<file path="config.mk">
export PLATFORM = ihp-sg13g2
export DESIGN_NAME = uart_imem_loader
export DESIGN_NICKNAME = d
export VERILOG_FILES = /design/src/rtl/uart_imem_loader.sv
export SDC_FILE = /design/constraint.sdc
export NUM_CORES = 1
export LEC_CHECK = 0
export BUFFER_PORTS_ARGS = -buffer_cell sg13g2_buf_2
export CAP_MARGIN = 20
export CORE_MARGIN = 17
export CORE_UTILIZATION = 50
export CTS_BUF_LIST = sg13g2_buf_16
export CTS_CLUSTER_DIAMETER = 200
export DETAILED_ROUTE_END_ITERATION = 10
export HOLD_SLACK_MARGIN = 0.03
export PLACE_DENSITY = 0.73
export RECOVER_POWER = 100
export SLEW_MARGIN = 20
export SYNTH_ARGS = -nofsm -noshare
export SYNTH_HDL_FRONTEND = slang
export SYNTH_SLANG_ARGS = --single-unit
</file>
<file path="constraint.sdc">
create_clock -name clk -period 1.68 [get_ports clk]
set_clock_uncertainty 0.1 [all_clocks]
set_input_delay 0.084 -clock clk [delete_from_list [all_inputs] [get_ports clk]]
set_output_delay 0.084 -clock clk [all_outputs]
set_load 0.005 [all_outputs]
</file>
<file path="src/rtl/uart_imem_loader.sv">
// UART program-image loader: 8N1 receiver plus a length/data framing FSM that emits imem word writes.
// Optional checksum byte after the image when UART_LOADER_CHECKSUM_EN is defined.
module uart_imem_loader #(
    parameter int CLK_FREQ_HZ = 100_000_000,
    parameter int BAUD_RATE   = 115_200,
    parameter int IMEM_BYTES  = 4096
) (
    input  logic        clk,
    input  logic        rst,
    input  logic        uart_rx,
    output logic [31:0] byte_address,
    output logic        write_enable,
    output logic [31:0] write_data,
    output logic        loading,
    output logic        done,
    output logic        error
);

    localparam int CLKS_PER_BIT = CLK_FREQ_HZ / BAUD_RATE;
    localparam int CNT_W        = $clog2(CLKS_PER_BIT + 1);
    localparam logic [CNT_W-1:0] BIT_LAST  = CNT_W'(CLKS_PER_BIT - 1);
    localparam logic [CNT_W-1:0] HALF_LAST = CNT_W'(CLKS_PER_BIT / 2 - 1);
    localparam logic [31:0]      MAX_WORDS = 32'(IMEM_BYTES / 4);

    typedef enum logic [2:0] {RX_IDLE, RX_START, RX_DATA, RX_STOP, RX_WAIT} rx_state_t;
    typedef enum logic [1:0] {P_LEN, P_DATA, P_CSUM, P_DONE} p_state_t;

`ifdef UART_LOADER_CHECKSUM_EN
    localparam p_state_t P_AFTER_DATA = P_CSUM;
`else
    localparam p_state_t P_AFTER_DATA = P_DONE;
`endif

    logic             rx_meta_q, rx_sync_q, rx_prev_q;
    rx_state_t        rx_state_q, rx_state_d;
    logic [CNT_W-1:0] cnt_q, cnt_d;
    logic [2:0]       bit_idx_q, bit_idx_d;
    logic [7:0]       shift_q, shift_d;
    logic             rx_valid, rx_ferr;

    p_state_t         p_state_q, p_state_d;
    logic [1:0]       byte_cnt_q, byte_cnt_d;
    logic [31:0]      len_q, len_d, len_full;
    logic [31:0]      word_idx_q, word_idx_d;
    logic [31:0]      byte_address_q, byte_address_d;
    logic [31:0]      write_data_q, write_data_d;
    logic             write_enable_q, write_enable_d;
    logic             loading_q, loading_d;
    logic             done_q, done_d;
    logic             error_q, error_d;
`ifdef UART_LOADER_CHECKSUM_EN
    logic [7:0]       csum_q, csum_d;
`endif

    assign len_full = {shift_q, len_q[23:0]};

    // Bit timing: start bit sampled at its midpoint, then every CLKS_PER_BIT.
    always_comb begin
        // NOTE: every combinational output gets a default first so no latch is inferred.
        rx_state_d = rx_state_q;
        cnt_d      = cnt_q + 1'b1;
        bit_idx_d  = bit_idx_q;
        shift_d    = shift_q;
        rx_valid   = 1'b0;
        rx_ferr    = 1'b0;
        case (rx_state_q)
            RX_IDLE: begin
                cnt_d = '0;
                if (rx_prev_q && !rx_sync_q) rx_state_d = RX_START;
            end
            RX_START: if (cnt_q == HALF_LAST) begin
                cnt_d      = '0;
                bit_idx_d  = '0;
                rx_state_d = rx_sync_q ? RX_IDLE : RX_DATA;
            end
            RX_DATA: if (cnt_q == BIT_LAST) begin
                cnt_d     = '0;
                shift_d   = {rx_sync_q, shift_q[7:1]};
                bit_idx_d = bit_idx_q + 1'b1;
                if (bit_idx_q == 3'd7) rx_state_d = RX_STOP;
            end
            RX_STOP: if (cnt_q == BIT_LAST) begin
                cnt_d = '0;
                if (rx_sync_q) begin
                    rx_valid   = 1'b1;
                    rx_state_d = RX_IDLE;
                end else begin
                    rx_ferr    = 1'b1;
                    rx_state_d = RX_WAIT;
                end
            end
            RX_WAIT: begin
                cnt_d = '0;
                if (rx_sync_q) rx_state_d = RX_IDLE;
            end
            default: rx_state_d = RX_IDLE;
        endcase
    end

    always_comb begin
        p_state_d      = p_state_q;
        byte_cnt_d     = byte_cnt_q;
        len_d          = len_q;
        word_idx_d     = word_idx_q;
        byte_address_d = byte_address_q;
        write_data_d   = write_data_q;
        write_enable_d = 1'b0;
        error_d        = error_q;
        done_d         = done_q | (p_state_q == P_DONE);
        loading_d      = loading_q & (p_state_q != P_DONE);
`ifdef UART_LOADER_CHECKSUM_EN
        csum_d         = csum_q;
`endif
        if (rx_ferr && p_state_q != P_DONE) error_d = 1'b1;
        case (p_state_q)
            P_LEN: if (rx_valid) begin
                len_d[{byte_cnt_q, 3'b000} +: 8] = shift_q;
                byte_cnt_d = byte_cnt_q + 1'b1;
                if (byte_cnt_q == 2'd3) begin
                    word_idx_d = '0;
                    if (len_full == '0) begin
                        p_state_d = P_DONE;
                    end else if (len_full > MAX_WORDS) begin
                        error_d   = 1'b1;
                        p_state_d = P_DONE;
                    end else begin
                        p_state_d = P_DATA;
                    end
                end
            end
            P_DATA: begin
                // Leave S_DATA only after the final strobe so it never overlaps another state.
                if (write_enable_q && word_idx_q == len_q) begin
                    p_state_d = P_AFTER_DATA;
                end else if (rx_valid) begin
                    write_data_d[{byte_cnt_q, 3'b000} +: 8] = shift_q;
                    byte_cnt_d = byte_cnt_q + 1'b1;
`ifdef UART_LOADER_CHECKSUM_EN
                    csum_d = csum_q ^ shift_q;
`endif
                    if (byte_cnt_q == 2'd3) begin
                        write_enable_d = 1'b1;
                        byte_address_d = word_idx_q << 2;
                        word_idx_d     = word_idx_q + 1'b1;
                    end
                end
            end
            P_CSUM: begin
`ifdef UART_LOADER_CHECKSUM_EN
                if (rx_valid) begin
                    if (shift_q != csum_q) error_d = 1'b1;
                    p_state_d = P_DONE;
                end
`endif
            end
            default: ;
        endcase
    end

    always_ff @(posedge clk) begin
        if (rst) begin
            // NOTE: the synchronizer resets to the idle-high line level so reset never looks like a start bit.
            rx_meta_q      <= 1'b1;
            rx_sync_q      <= 1'b1;
            rx_prev_q      <= 1'b1;
            rx_state_q     <= RX_IDLE;
            cnt_q          <= '0;
            bit_idx_q      <= '0;
            shift_q        <= '0;
            p_state_q      <= P_LEN;
            byte_cnt_q     <= '0;
            len_q          <= '0;
            word_idx_q     <= '0;
            byte_address_q <= '0;
            write_data_q   <= '0;
            write_enable_q <= 1'b0;
            loading_q      <= 1'b1;
            done_q         <= 1'b0;
            error_q        <= 1'b0;
`ifdef UART_LOADER_CHECKSUM_EN
            csum_q         <= '0;
`endif
        end else begin
            rx_meta_q      <= uart_rx;
            rx_sync_q      <= rx_meta_q;
            rx_prev_q      <= rx_sync_q;
            rx_state_q     <= rx_state_d;
            cnt_q          <= cnt_d;
            bit_idx_q      <= bit_idx_d;
            shift_q        <= shift_d;
            p_state_q      <= p_state_d;
            byte_cnt_q     <= byte_cnt_d;
            len_q          <= len_d;
            word_idx_q     <= word_idx_d;
            byte_address_q <= byte_address_d;
            write_data_q   <= write_data_d;
            write_enable_q <= write_enable_d;
            loading_q      <= loading_d;
            done_q         <= done_d;
            error_q        <= error_d;
`ifdef UART_LOADER_CHECKSUM_EN
            csum_q         <= csum_d;
`endif
        end
    end

    assign byte_address = byte_address_q;
    assign write_enable = write_enable_q;
    assign write_data   = write_data_q;
    assign loading      = loading_q;
    assign done         = done_q;
    assign error        = error_q;

endmodule

</file>
## Word level (Yosys, flattened, before mapping)

Cells that the tools add are included.

- RAM bits: 0
- Output and inout bits: 68
- Register bits: 161
- ROM bits: 0
- Logic and storage cells: 120
- Memories kept: 0
- Input bits: 3
- Latch bits: 0

- Order comparisons: 1
- Bitwise logic cells: 5
- $add $sub $neg: 5
- Equality and inequality tests: 24
- Multiply operators: 0
- Reduce and logical (&&, ||, !) cells: 21
- Shift-type cells: 2
- Multiplexer cells: 45
- Div/mod/pow operators: 0

Operators with widths:

| cell | number |
|---|---|
| 2-to-1 mux 32 bit | 5 |
| bitwise mux 32 bit | 2 |
| one-hot mux 32 bit (2 select lines) | 1 |
| adder 32 x 1 -> 32 bit, second input constant | 1 |
| equality test 32 bit | 1 |
| > comparator 32 x 11 -> 1 bit, second input constant | 1 |
| logical NOT 32 bit | 1 |
| variable shift 8 x 7 -> 32 bit, first input constant | 1 |
| variable part select 8 x 7 -> 32 bit | 1 |
| one-hot mux 10 bit (3 select lines) | 1 |
| 2-to-1 mux 3 bit | 9 |
| != test 2 bit, second input constant | 13 |
| 2-to-1 mux 10 bit | 2 |
| 2-to-1 mux 2 bit | 8 |
| one-hot mux 3 bit (5 select lines) | 1 |
| 2-to-1 mux 1 bit | 13 |
| AND reduction 6 bit | 2 |
| adder 10 x 1 -> 10 bit, second input constant | 1 |
| equality test 10 bit, second input constant | 1 |
| equality test 10 x 9 -> 1 bit, second input constant | 1 |
| one-hot mux 2 bit (2 select lines) | 2 |
| AND reduction 4 bit | 2 |
| negation 5 -> 7 bit | 1 |
| equality test 3 x 2 -> 1 bit, second input constant | 2 |
| 19 further kinds | 30 |

## Logic depth before layout (Yosys ltp)

Gate-level depths: netlist of the first run.

- Depth after elaboration: 10
- Gate-level depth with buffers: 11
- Gate-level depth less buffers: 6

## Worst setup path after synthesis of the first run

No wires, ideal clock.

- Path kind: reg-to-reg
- Start point: reg rx_state_q[1]
- End point: reg word_idx_q[19]
- Setup time: 0.122 ns
- Period minus slack after synthesis: 1.611 ns
- Stages on the path, launching flop included: 9
- Arrival: 1.389 ns
- Slack: 0.069 ns
- Cell sequence: dfrbpq_1 buf_16 nor2b_2 nand4_1 nor4_2 buf_8 nand4_1 a21oi_2 mux2_1

- Word-level cells in the longest chain between the ends: 4

Ends and longest elaborated chain:

| item | line | RTL |
|---|---|---|
| from (decl) | 35 | `rx_state_t rx_state_q, rx_state_d;` |
| from (signal assigned) | 187 | `rx_state_q <= rx_state_d;` |
| equality test 3 x 2 -> 1 bit (*) | 66 | `case (rx_state_q)` |
| 2-to-1 mux 1 bit (*) | 66 |  |
| != test 2 bit (no line) | - |  |
| AND reduction 6 bit (no line) (*) | - |  |
| to (signal assigned) | 194 | `word_idx_q <= word_idx_d;` |
| to (decl) | 44 | `logic [31:0] word_idx_q, word_idx_d;` |

Every way passes the cells marked *; elsewhere a longest branch is shown, timed or not.
A chain may end at the register's enable or synchronous reset.

## Worst setup path in the final report of the first run

- Start point: reg word_idx_q[19]
- End point: reg word_idx_q[21]

- Word-level cells in the longest chain between the ends: 5

Ends and longest elaborated chain:

| item | line | RTL |
|---|---|---|
| adder 32 x 1 -> 32 bit | 144 | `word_idx_d = word_idx_q + 1'b1;` |
| 2-to-1 mux 32 bit | 141 | `if (byte_cnt_q == 2'd3) begin` |
| 2-to-1 mux 32 bit | 135 | `end else if (rx_valid) begin` |
| 2-to-1 mux 32 bit | 133 | `if (write_enable_q && word_idx_q == len_q) begin` |
| one-hot mux 32 bit (2 select lines) | 115 | `case (p_state_q)` |

Several ways; a longest one is shown, not always the timed one. The select of a mux whose other input is x is not followed.

==> results of run 1 <==
## cell usage after synthesis (2+ instances only)
cell	instances
dfrbpq_1	161
a21oi_1	101
nand2_1	98
mux2_1	57
nand3_1	57
nor2_1	48
o21ai_1	48
nor2b_1	46
buf_2	44
nand4_1	40
and2_1	38
buf_1	37
xnor2_1	30
buf_4	16
inv_1	16
nor3_1	15
nor4_1	13
buf_8	11
and4_1	9
a21oi_2	8
nand2b_1	8
xor2_1	8
or4_1	7
and3_1	6
or3_1	6
a22oi_1	4
nor4_2	4
nand3b_1	3
a221oi_1	2
buf_16	2
nor2_2	2
nor3_2	2
or2_1	2
## worst max-delay path, cell delays in order (launching register included)
cell      delay [ps]
dfrbpq_1         240
xnor2_1          150
nand4_1          180
nor4_2           220
nand4_1          160
buf_2            140
buf_8             90
buf_16            80
nand4_1           50
mux2_1           170
## logic make-up (layout without fill, tap and decap cells)
kind of cell           after synthesis  in the layout
other                                2            163
flip-flops                         161            161
buffers and inverters              126            312
multiplexers                        57             57
AND/OR/NAND/NOR                    406            406
XOR/XNOR                            38             38
AO/OA/AOI/OAI                      164            164
## registers in the layout, summed over array words and instances, names as in the netlist, 2 cells and up
signal / cells
word_idx_q: 32
rx_state_q: 3
len_q: 32
shift_q: 8
p_state_q: 2
write_data: 32
byte_cnt_q: 2
byte_address: 30
cnt_q: 10
bit_idx_q: 3
## per-stage QoR
stage               power, mW  hold slack (ps)  worst slack (ps)  std cells  cell area, um^2
detailed placement      5.364            157.5            -92.20       1222            18000
CTS                     11.10            187.9             3.872       1277            20290
global route            11.29            189.9            -68.42       1301            20660
global placement        5.363            159.7            -51.90       1221            18000
finish                  11.06            184.5            -23.18       1301            20660
floorplan               5.340            89.17             69.23       1115            17280
## per-layer routing
metal	vias up	routed length, um	global-route usage (%)
Metal5	-	8	0
Metal1	3933	-	-
Metal2	3396	16890	23.35
Metal4	2	1303	0.1354
Metal3	200	13560	13.99
## layout make-up
| cell class | count | area, um^2 |
|---|---|---|
| clock buffer | 49 | 2223 |
| tie | 163 | 1183 |
| clock inverter | 1 | 5.443 |
| inverter | 16 | 87.09 |
| sequential | 161 | 7891 |
| fill | 1502 | 10470 |
| multi-input combinational | 665 | 6887 |
| timing repair buffer | 246 | 2382 |
## what timing repair did
| item | 4_1_cts | 5_1_grt |
|---|---|---|
| setup endpoints to repair | 14 | 126 |
| hold buffers | 2 | 0 |
| hold endpoints to repair | 4 | 0 |
| pin swaps | 2 | 49 |
| setup buffers | 3 | 24 |
| resized for setup | 2 | 36 |
## report_power, final
part           internal [mW]  switching [mW]
Combinational         0.0315           0.109
Clock                   4.22            1.50
Sequential              5.20         0.00348
Total                   9.45            1.61
## how the worst max path moves through the flow
stage | depth (start not counted) | endpoint | start | slack [ps]
after floorplan | 8 | word_idx_q[19]$_SDFFE_PP0P_ | rx_state_q[1]$_SDFFE_PP0P_ | 70
after global placement | 8 | byte_address[30]$_SDFFE_PP0P_ | word_idx_q[7]$_SDFFE_PP0P_ | -50
after detailed placement | 9 | word_idx_q[11]$_SDFFE_PP0P_ | word_idx_q[7]$_SDFFE_PP0P_ | -90
after CTS | 7 | write_data[1]$_SDFFE_PP0P_ | word_idx_q[4]$_SDFFE_PP0P_ | 4
after global routing | 9 | word_idx_q[21]$_SDFFE_PP0P_ | word_idx_q[23]$_SDFFE_PP0P_ | -70
final | 9 | word_idx_q[21]$_SDFFE_PP0P_ | word_idx_q[19]$_SDFFE_PP0P_ | -20
==> summary.md, run 1 <==
| Metric | Value |
|---|---|
| R2R cell count | `9` |
| Synthesis Warnings | `1` |
| Clk slew on worst S/H paths | `~20 ps` |
| VDD IR max | `17.93 mV` |
| R2r startpoint | `word_idx_q[19]$_SDFFE_PP0P_` |
| Drt first pass iters | `4` |
| Initial antenna violation count | `0` |
| GRT Util Overall | `approximately 9.1%` |
| Post-synthesis compound-gate area fraction | `about 9.6%` |
| Main synth FF type | `dfrbpq_1` |
| Core Footprint | `just over 0.03 mm^2` |
| Unrepaired setup endpoints after global routing | `true` |
| Sequential fraction of the synthesis area | `approximately half` |
| Average size of a mapped cell | `around 17 um^2` |
| Worst setup EP type | `flop` |
| Worst R2R End | `word_idx_q[21]$_SDFFE_PP0P_` |
| Final hold viol count | `0` |
| First-pass GRT wire length | `just under 50000 um` |
| Post-synthesis mux area share | `under 10%` |
| Share of the synthesized area in the top cell type | `about half` |
| Worst-Margin Slew | `roughly 330 ps` |
| Buffers on Ports | `just under 70` |
| CTS tree | `done` |
| Worst endpoint required time | `~1800 ps` |
| Fmax | `approximately 600 MHz` |
| Post-route DRC | `0` |
| Die height | `213.5 um` |
| Largest net degree at the start of global routing | `17` |
| CTS Buf Count | `49` |
| Setup TNS | `-64.20 ps` |
| FF-to-FF setup slack | `-20 ps` |
| Row count | `46` |
| GRT overflow | `0` |
| Layout area overhead | `28.25%` |
| Setup violators final | `6` |
| Fin nets | `roughly 1300` |
| Most frequent cells in the layout | `buf_1, tiehi, dfrbpq_1, a21oi_1, nand2_1` |
| Routed vias/inst | `between 5 and 6` |
| Slew Limit Headroom | `86.85%` |
| Tapcells | `0` |
| Critical path arrival | `roughly 1800 ps` |
| Initial Util | `around half` |
| Leak pwr | `around 800 nW` |
| Critical path peak fanout | `8` |
| Min-Delay Path Class | `flop to flop` |
| Main combinational cell family by area after synthesis | `simple AND/OR/NAND/NOR gates` |
| Number of max-fanout violations in the final report | `1` |
| Share of layout cells above drive strength 1 | `roughly a tenth` |
| Max-cap viol count | `0` |
| Setup CP Type | `flop to flop` |
| Yosys cell types | `38` |
| Dominant cells by area after synthesis | `dfrbpq_1, mux2_1, a21oi_1` |
| # IOs | `71` |
| Cells after Synth | `between 900 and 1000` |
| Final slew viol count | `0` |
| Post-synthesis simple-gate area fraction | `23.16%` |
| Final WL | `approximately 32000 um` |
| Antenna cell count | `0` |
| Fin crit share | `101.4%` |
| Root Driver | `buf_16` |
| End-of-flow core utilization | `roughly two thirds` |
| Total die area | `about 0.046 mm^2` |
| Final antenna-violating net count | `0` |
| Commonest non-fill, non-tap cell in the layout | `buf_1` |
| Hold Startpoint | `rx_meta_q$_SDFF_PP1_` |
| PD cells | `roughly 540 mW/mm^2` |
| Status | `finished, violations left` |
| Synth area leader | `dfrbpq_1` |
| Clock latency on the worst-skew pair | `roughly 290 ps` |
| H-tree Lvls | `5` |
| DP Wirelength | `23290 um` |
| Failing checks | `fanout limit, setup timing` |
| Hold Path Stages | `1` |
| Hold Path End | `rx_sync_q$_SDFF_PP1_` |
| Initial DRC Count | `about 450` |
| Type of origin of the critical path | `flop` |
| Sink Count | `161` |
| Die Wd | `roughly 210 um` |
| Clock buffer depth | `3` |
| Via count | `7531` |
| Crit path time final | `1703 ps` |
| Xor/xnor share of the synthesized area | `between 3 and 4%` |
| Mapped Area | `approximately 0.016 mm^2` |
| RD Place Congestion | `between 0.5 and 0.6` |
| Vias in the first global route | `around 7500` |
| DR WL/cell | `24.41 um` |
| FF+latch count, synth | `~160` |
| Final worst-path setup slack | `-23.18 ps` |
No activity file was read; power rests on OpenSTA's default activity.
==> run 2, diff against run 1 <==
--- a/config.mk
+++ b/config.mk
@@ -15,6 +15,7 @@
 export HOLD_SLACK_MARGIN = 0.03
 export PLACE_DENSITY = 0.73
 export RECOVER_POWER = 100
+export SKIP_CTS_REPAIR_TIMING = 1
 export SLEW_MARGIN = 20
 export SYNTH_ARGS = -nofsm -noshare
 export SYNTH_HDL_FRONTEND = slang
==> summary.md, run 2 (synthesis gave the netlist of run 1 again) <==
| Metric | Value |
|---|---|
| # IOs | `71 (unchanged)` |
| Placed Cells | `1222 (unchanged)` |
| Metal3 WL | `13540 um (-0.13%)` |
| Clock latency on the worst-skew pair | `290 ps (about the same)` |
| Routed vias/inst | `5.778 (-0.19%)` |
| Placed cell areas | `0.01800 mm^2 (unchanged)` |
| RD Place Congestion | `0.5319 (unchanged)` |
| Number of max-fanout violations in the final report | `1 (unchanged)` |
| Most frequent cells in the layout | `buf_1, tiehi, dfrbpq_1, a21oi_1, nand2_1` |
| GRT Util Overall | `9.107% (-0.013 points)` |
| Final antenna-violating net count | `0 (unchanged)` |
| Pwr Total | `11.07 mW (about the same)` |
| Max-cap viol count | `0 (unchanged)` |
| Clk slew on worst S/H paths | `20 ps (about the same)` |
| Buffers on Ports | `68 (unchanged)` |
| DP Wirelength | `23290 um (unchanged)` |
| VDD IR max | `17.90 mV (-0.17%)` |
| Final WL | `31420 um (-1.1%)` |
| Initial Util | `51.74% (unchanged)` |
| Initial antenna violation count | `0 (unchanged)` |
| Total die area | `0.04558 mm^2 (unchanged)` |
| Die height | `213.5 um (unchanged)` |
| Fmax | `604.3 MHz (+2.9%)` |
| Cell area after layout | `0.02053 mm^2 (-0.61%)` |
| Commonest non-fill, non-tap cell in the layout | `buf_1` |
| Fin nets | `1305 (unchanged)` |
| Critical path peak fanout | `7 (-1)` |
| Core Footprint | `0.03113 mm^2 (unchanged)` |
| GRT overflow | `0 (unchanged)` |
| Largest net degree at the start of global routing | `17 (unchanged)` |
| Share of layout cells above drive strength 1 | `10.61% (+0.61 points)` |
| CP max stage delay | `260 ps (+20 ps)` |
| Metal2 WL | `16440 um (-2.6%)` |
| First-pass GRT wire length | `48640 um (-0.18%)` |
| Fin crit share | `98.50% (-2.9 points)` |
| Crit-path cells | `nor2b_2 > nand3_1 > buf_2 > or4_1 > buf_1 > nor2_2 > buf_8 > buf_4 > nand3_1 > a21oi_1` |
| Critical path's slowest cell | `or4_1` |
| Via count | `7517 (-0.19%)` |
| Critical path arrival | `1710 ps (-60 ps)` |
| Antenna cell count | `0 (unchanged)` |
| Row count | `46 (unchanged)` |
| Worst-Margin Slew | `329.7 ps (-0.05126 ps)` |
| Sink Count | `161 (unchanged)` |
| Leak pwr | `801.7 nW (+0.24%)` |
| Setup violators final | `0 (-6)` |
| Slew Limit Headroom | `86.85% (about the same)` |
| Crit-path leading delay family | `simple AND/OR/NAND/NOR gates` |
| Post-route DRC | `0 (unchanged)` |
| Drt first pass iters | `4 (unchanged)` |
| CTS Buf Count | `49 (unchanged)` |
| Tapcells | `0 (unchanged)` |
| Crit path time final | `1655 ps (-48.38 ps)` |
| Fill cells | `1523 (+1.4%)` |
| Final hold viol count | `0 (unchanged)` |
| PD cells | `539.1 mW/mm^2 (+0.68%)` |
| Initial DRC Count | `450 (-0.44%)` |
| Type of origin of the critical path | `flop` |
| Failing checks | `fanout limit` |
| Worst endpoint required time | `1740 ps (about the same)` |
| Vias in the first global route | `7447 (-0.19%)` |
| Setup CP Type | `flop to flop` |
| CTS tree | `done` |
| Top cell by count, worst path | `nand3_1` |
| Setup TNS | `0 ps (+64.20 ps)` |
| Clock buffer depth | `3 (unchanged)` |
| H-tree Lvls | `5 (unchanged)` |
| Metal4 wire len | `1424 um (+9.3%)` |
| Root Driver | `buf_16` |
| Status | `finished, violations left` |
| DR WL/cell | `24.15 um (-1.1%)` |
| Die Wd | `213.5 um (unchanged)` |
| End-of-flow core utilization | `65.96% (-0.40 points)` |
| Min-Delay Path Class | `flop to flop` |
| Layout area overhead | `27.47%` |
| Post-Layout Cell Count | `1301 (unchanged)` |
| Worst setup EP type | `flop` |
| CP Buf/Inv Count | `4 (+1)` |
| Final slew viol count | `0 (unchanged)` |
run 2: cell count changes in the layout (fill, tap and decap cells not counted), moves of 2 or more:
cell,delta
nor3_2,+2
buf_4,+2
buf_16,-5
dfrbpq_2,+5
nor3_1,-2
dfrbpq_1,-5
run 2: through the flow:
step	worst slack (ps)	hold WS [ps]
after floorplan	69.23	89.17
after global placement	-51.90	159.7
after detailed placement	-92.20	157.5
after CTS	-85.42	-143.6
after global routing	-83.77	189.9
final	25.20	184.5
run 2: area by class of cell:
class / instances / area, um^2 / share of cell area, %
tie: 163 / 1183 / 5.761
clock buffer: 49 / 2223 / 10.82
clock inverter: 1 / 5.443 / 0.02651
sequential: 161 / 7900 / 38.47
inverter: 16 / 87.09 / 0.4241
multi-input combinational: 665 / 6911 / 33.66
timing repair buffer: 246 / 2224 / 10.83
run 2: final timing paths:
| path | to | startpoint | depth (start not counted) | slack, ps |
|---|---|---|---|---|
| setup reg to reg | byte_address[21]$_SDFFE_PP0P_ | rx_state_q[1]$_SDFFE_PP0P_ | 10 | 30 |
| hold reg to reg | rx_sync_q$_SDFF_PP1_ | rx_meta_q$_SDFF_PP1_ | 1 | 180 |
| hold / removal | rx_sync_q$_SDFF_PP1_ | rx_meta_q$_SDFF_PP1_ | 1 | 180 |
| setup / recovery | byte_address[21]$_SDFFE_PP0P_ | rx_state_q[1]$_SDFFE_PP0P_ | 10 | 30 |
run 2: per-layer routing:
layer / GRT usage [%] / share of wire (%)
Metal2: 23.31 / 52
Metal3: 13.98 / 43
Metal4: 0.1354 / 4.5
Metal5: 0 / 0.025
run 2: report_power, final:
part	internal (mW)	switching (mW)	total, mW
Combinational	0.0315	0.109	0.141
Sequential	5.20	0.00347	5.20
Clock	4.22	1.51	5.73
Total	9.45	1.62	11.1
run 2: worst reg2reg max path, stage delays in order (launching register included):
cell and delay [ps]:
dfrbpq_2 190, nor2b_2 130, nand3_1 130, buf_2 130
or4_1 260, buf_1 100, nor2_2 80, buf_8 120
buf_4 110, nand3_1 90, a21oi_1 90
==> run 3, diff against run 2 <==
--- a/config.mk
+++ b/config.mk
@@ -8,12 +8,12 @@
 export BUFFER_PORTS_ARGS = -buffer_cell sg13g2_buf_2
 export CAP_MARGIN = 20
 export CORE_MARGIN = 17
-export CORE_UTILIZATION = 50
+export CORE_UTILIZATION = 54
 export CTS_BUF_LIST = sg13g2_buf_16
 export CTS_CLUSTER_DIAMETER = 200
 export DETAILED_ROUTE_END_ITERATION = 10
 export HOLD_SLACK_MARGIN = 0.03
-export PLACE_DENSITY = 0.73
+export PLACE_DENSITY = 0.78
 export RECOVER_POWER = 100
 export SKIP_CTS_REPAIR_TIMING = 1
 export SLEW_MARGIN = 20
==> summary.md, run 3 (synthesis gave the netlist of run 1 again) <==
| Metric | Value |
|---|---|
| Crit path time final | `1647 ps (-8.105 ps)` |
| PD cells | `543.8 mW/mm^2 (+0.87%)` |
| RD Place Congestion | `0.5192 (-2.4%)` |
| Setup TNS | `0 ps (unchanged)` |
| Cell Int Power | `9.446 mW (about the same)` |
| Initial DRC Count | `548 (+22%)` |
| Via count | `7565 (+0.64%)` |
| Share of layout cells above drive strength 1 | `10.03% (-0.58 points)` |
| Metal4 wire len | `1394 um (-2.1%)` |
| R2R cell count | `8 (-2)` |
| Die Wd | `206.7 um (-3.2%)` |
| R2r startpoint | `word_idx_q[25]$_SDFFE_PP0P_` |
| Failing checks | `fanout limit` |
| CTS Buf Count | `49 (unchanged)` |
| First-pass GRT wire length | `49600 um (+2.0%)` |
| Cell area after layout | `0.02037 mm^2 (-0.80%)` |
| Type of origin of the critical path | `flop` |
| # IOs | `71 (unchanged)` |
| Switching pwr | `1.630 mW (+0.75%)` |
| Final antenna-violating net count | `0 (unchanged)` |
| Multi-input logic area | `0.006942 mm^2 (+0.45%)` |
| Final hold viol count | `0 (unchanged)` |
| Antenna cell count | `0 (unchanged)` |
| Number of max-fanout violations in the final report | `1 (unchanged)` |
| Worst R2R End | `byte_address[6]$_SDFFE_PP0P_` |
| Row count | `45 (-2.2%)` |
| Unrepaired setup endpoints after global routing | `true` |
| Clock latency on the worst-skew pair | `290 ps (about the same)` |
| CTS tree | `done` |
| Status | `finished, violations left` |
| Clk slew on worst S/H paths | `20 ps (about the same)` |
| Sink Count | `161 (unchanged)` |
| Final WL | `32040 um (+2.0%)` |
| Fin nets | `1290 (-1.1%)` |
| Largest net degree at the start of global routing | `17 (unchanged)` |
| VDD IR max | `17.64 mV (-1.4%)` |
| Register share of total power | `47.0% (about the same)` |
| Post-route DRC | `0 (unchanged)` |
| Min Hold Slack | `183.5 ps (-0.9980 ps)` |
| Hold Startpoint | `rx_meta_q$_SDFF_PP1_` |
| Total die area | `0.04273 mm^2 (-6.2%)` |
| Post-Layout Cell Count | `1286 (-1.2%)` |
| DP Wirelength | `23290 um (about the same)` |
| Layout area overhead | `26.46%` |
| FF-to-FF setup slack | `30 ps (about the same)` |
| Most frequent cells in the layout | `buf_1, tiehi, dfrbpq_1, a21oi_1, nand2_1` |
| End-of-flow core utilization | `69.50% (+3.5 points)` |
| Sw Ratio | `14.72% (+0.10 points)` |
| Clock power share | `51.8% (about the same)` |
| Initial Util | `54.96% (+3.2 points)` |
| Core Footprint | `0.02931 mm^2 (-5.8%)` |
| Critical path peak fanout | `8 (+1)` |
| Metal2 WL | `17290 um (+5.2%)` |
| Setup CP Type | `flop to flop` |
| Hold Path Stages | `1 (unchanged)` |
| Vias in the first global route | `7452 (+0.067%)` |
| Total area of sequential cells | `0.007891 mm^2 (-0.11%)` |
| GRT overflow | `0 (unchanged)` |
| Buffers on Ports | `68 (unchanged)` |
| Placed cell areas | `0.01789 mm^2 (-0.60%)` |
| Max-cap viol count | `0 (unchanged)` |
| Final slew viol count | `0 (unchanged)` |
| Placed Cells | `1216 (-0.49%)` |
| Worst endpoint required time | `1740 ps (about the same)` |
| Fmax | `607.3 MHz (+0.49%)` |
| Min-Delay Path Class | `flop to flop` |
| Tapcells | `0 (unchanged)` |
| Metal3 WL | `13300 um (-1.8%)` |
| Routed vias/inst | `5.883 (+1.8%)` |
| Leak pwr | `704.4 nW (-12%)` |
| Worst-Margin Slew | `381.9 ps (+52.20 ps)` |
| Root Driver | `buf_16` |
| Fin crit share | `98.02% (-0.48 points)` |
| Die height | `206.7 um (-3.2%)` |
| Clock buffer depth | `3 (unchanged)` |
| Drt first pass iters | `4 (unchanged)` |
| Critical path arrival | `1700 ps (about the same)` |
| Commonest non-fill, non-tap cell in the layout | `buf_1` |
| Fill cells | `1336 (-12%)` |
| Initial antenna violation count | `0 (unchanged)` |
| Setup violators final | `0 (unchanged)` |
| Hold Path End | `rx_sync_q$_SDFF_PP1_` |
| Pwr Total | `11.08 mW (about the same)` |
| H-tree Lvls | `5 (unchanged)` |
| Worst setup EP type | `flop` |
| GRT Util Overall | `9.986% (+0.88 points)` |
| Combinational fraction of design power | `1.2% (about the same)` |
| Worst slack, placed | `3.599 ps (+95.79 ps)` |
| Final worst-path setup slack | `33.30 ps (+8.105 ps)` |
| Slew Limit Headroom | `84.77% (-2.1 points)` |
| DR WL/cell | `24.91 um (+3.2%)` |
-- run 3: how the worst max path moves through the flow --
stage / from / to / slack (ps) / depth (start not counted)
5_1_grt: word_idx_q[25]$_SDFFE_PP0P_ / byte_address[29]$_SDFFE_PP0P_ / -80 / 8
6_report: word_idx_q[25]$_SDFFE_PP0P_ / byte_address[6]$_SDFFE_PP0P_ / 30 / 8
3_3_place_gp: cnt_q[5]$_SDFF_PP0_ / word_idx_q[7]$_SDFFE_PP0P_ / 30 / 9
4_1_cts: cnt_q[5]$_SDFF_PP0_ / len_q[24]$_SDFFE_PP0P_ / -30 / 9
3_5_place_dp: cnt_q[5]$_SDFF_PP0_ / len_q[28]$_SDFFE_PP0P_ / 4 / 9
2_1_floorplan: rx_state_q[1]$_SDFFE_PP0P_ / word_idx_q[19]$_SDFFE_PP0P_ / 70 / 8
-- run 3: critical path, stage by stage (launching register included) --
cell	delay (ps)
dfrbpq_2	190
xnor2_1	190
nand4_1	220
nor4_2	230
and4_1	220
buf_8	100
buf_4	110
o21ai_1	80
a21oi_1	80
-- run 3: cell type report --
type	instances	share of cell area, %
flip-flops and latches	161	38.74
clock inverters	1	0.02672
repair buffers	231	10.01
inverters	16	0.4275
multi-input cells	665	34.08
tie cells	163	5.807
clock buffers	49	10.91
-- run 3: power by group through the flow --
stage | clock (mW) | sequential, mW | combinational (mW)
3_5_place_dp | 0 | 5.24 | 0.124
5_1_grt | 5.96 | 5.20 | 0.158
3_3_place_gp | 0 | 5.24 | 0.122
4_1_cts | 5.78 | 5.20 | 0.126
6_report | 5.74 | 5.20 | 0.138
2_1_floorplan | 0 | 5.24 | 0.104
-- run 3: routing by layer --
layer   part of all wire (%)  GRT usage, %  up-vias
Metal1                     -             -     3897
Metal2                    54         26.22     3415
Metal3                    42         14.85      245
Metal4                   4.4       0.09345        8
Metal5                  0.17             0        -
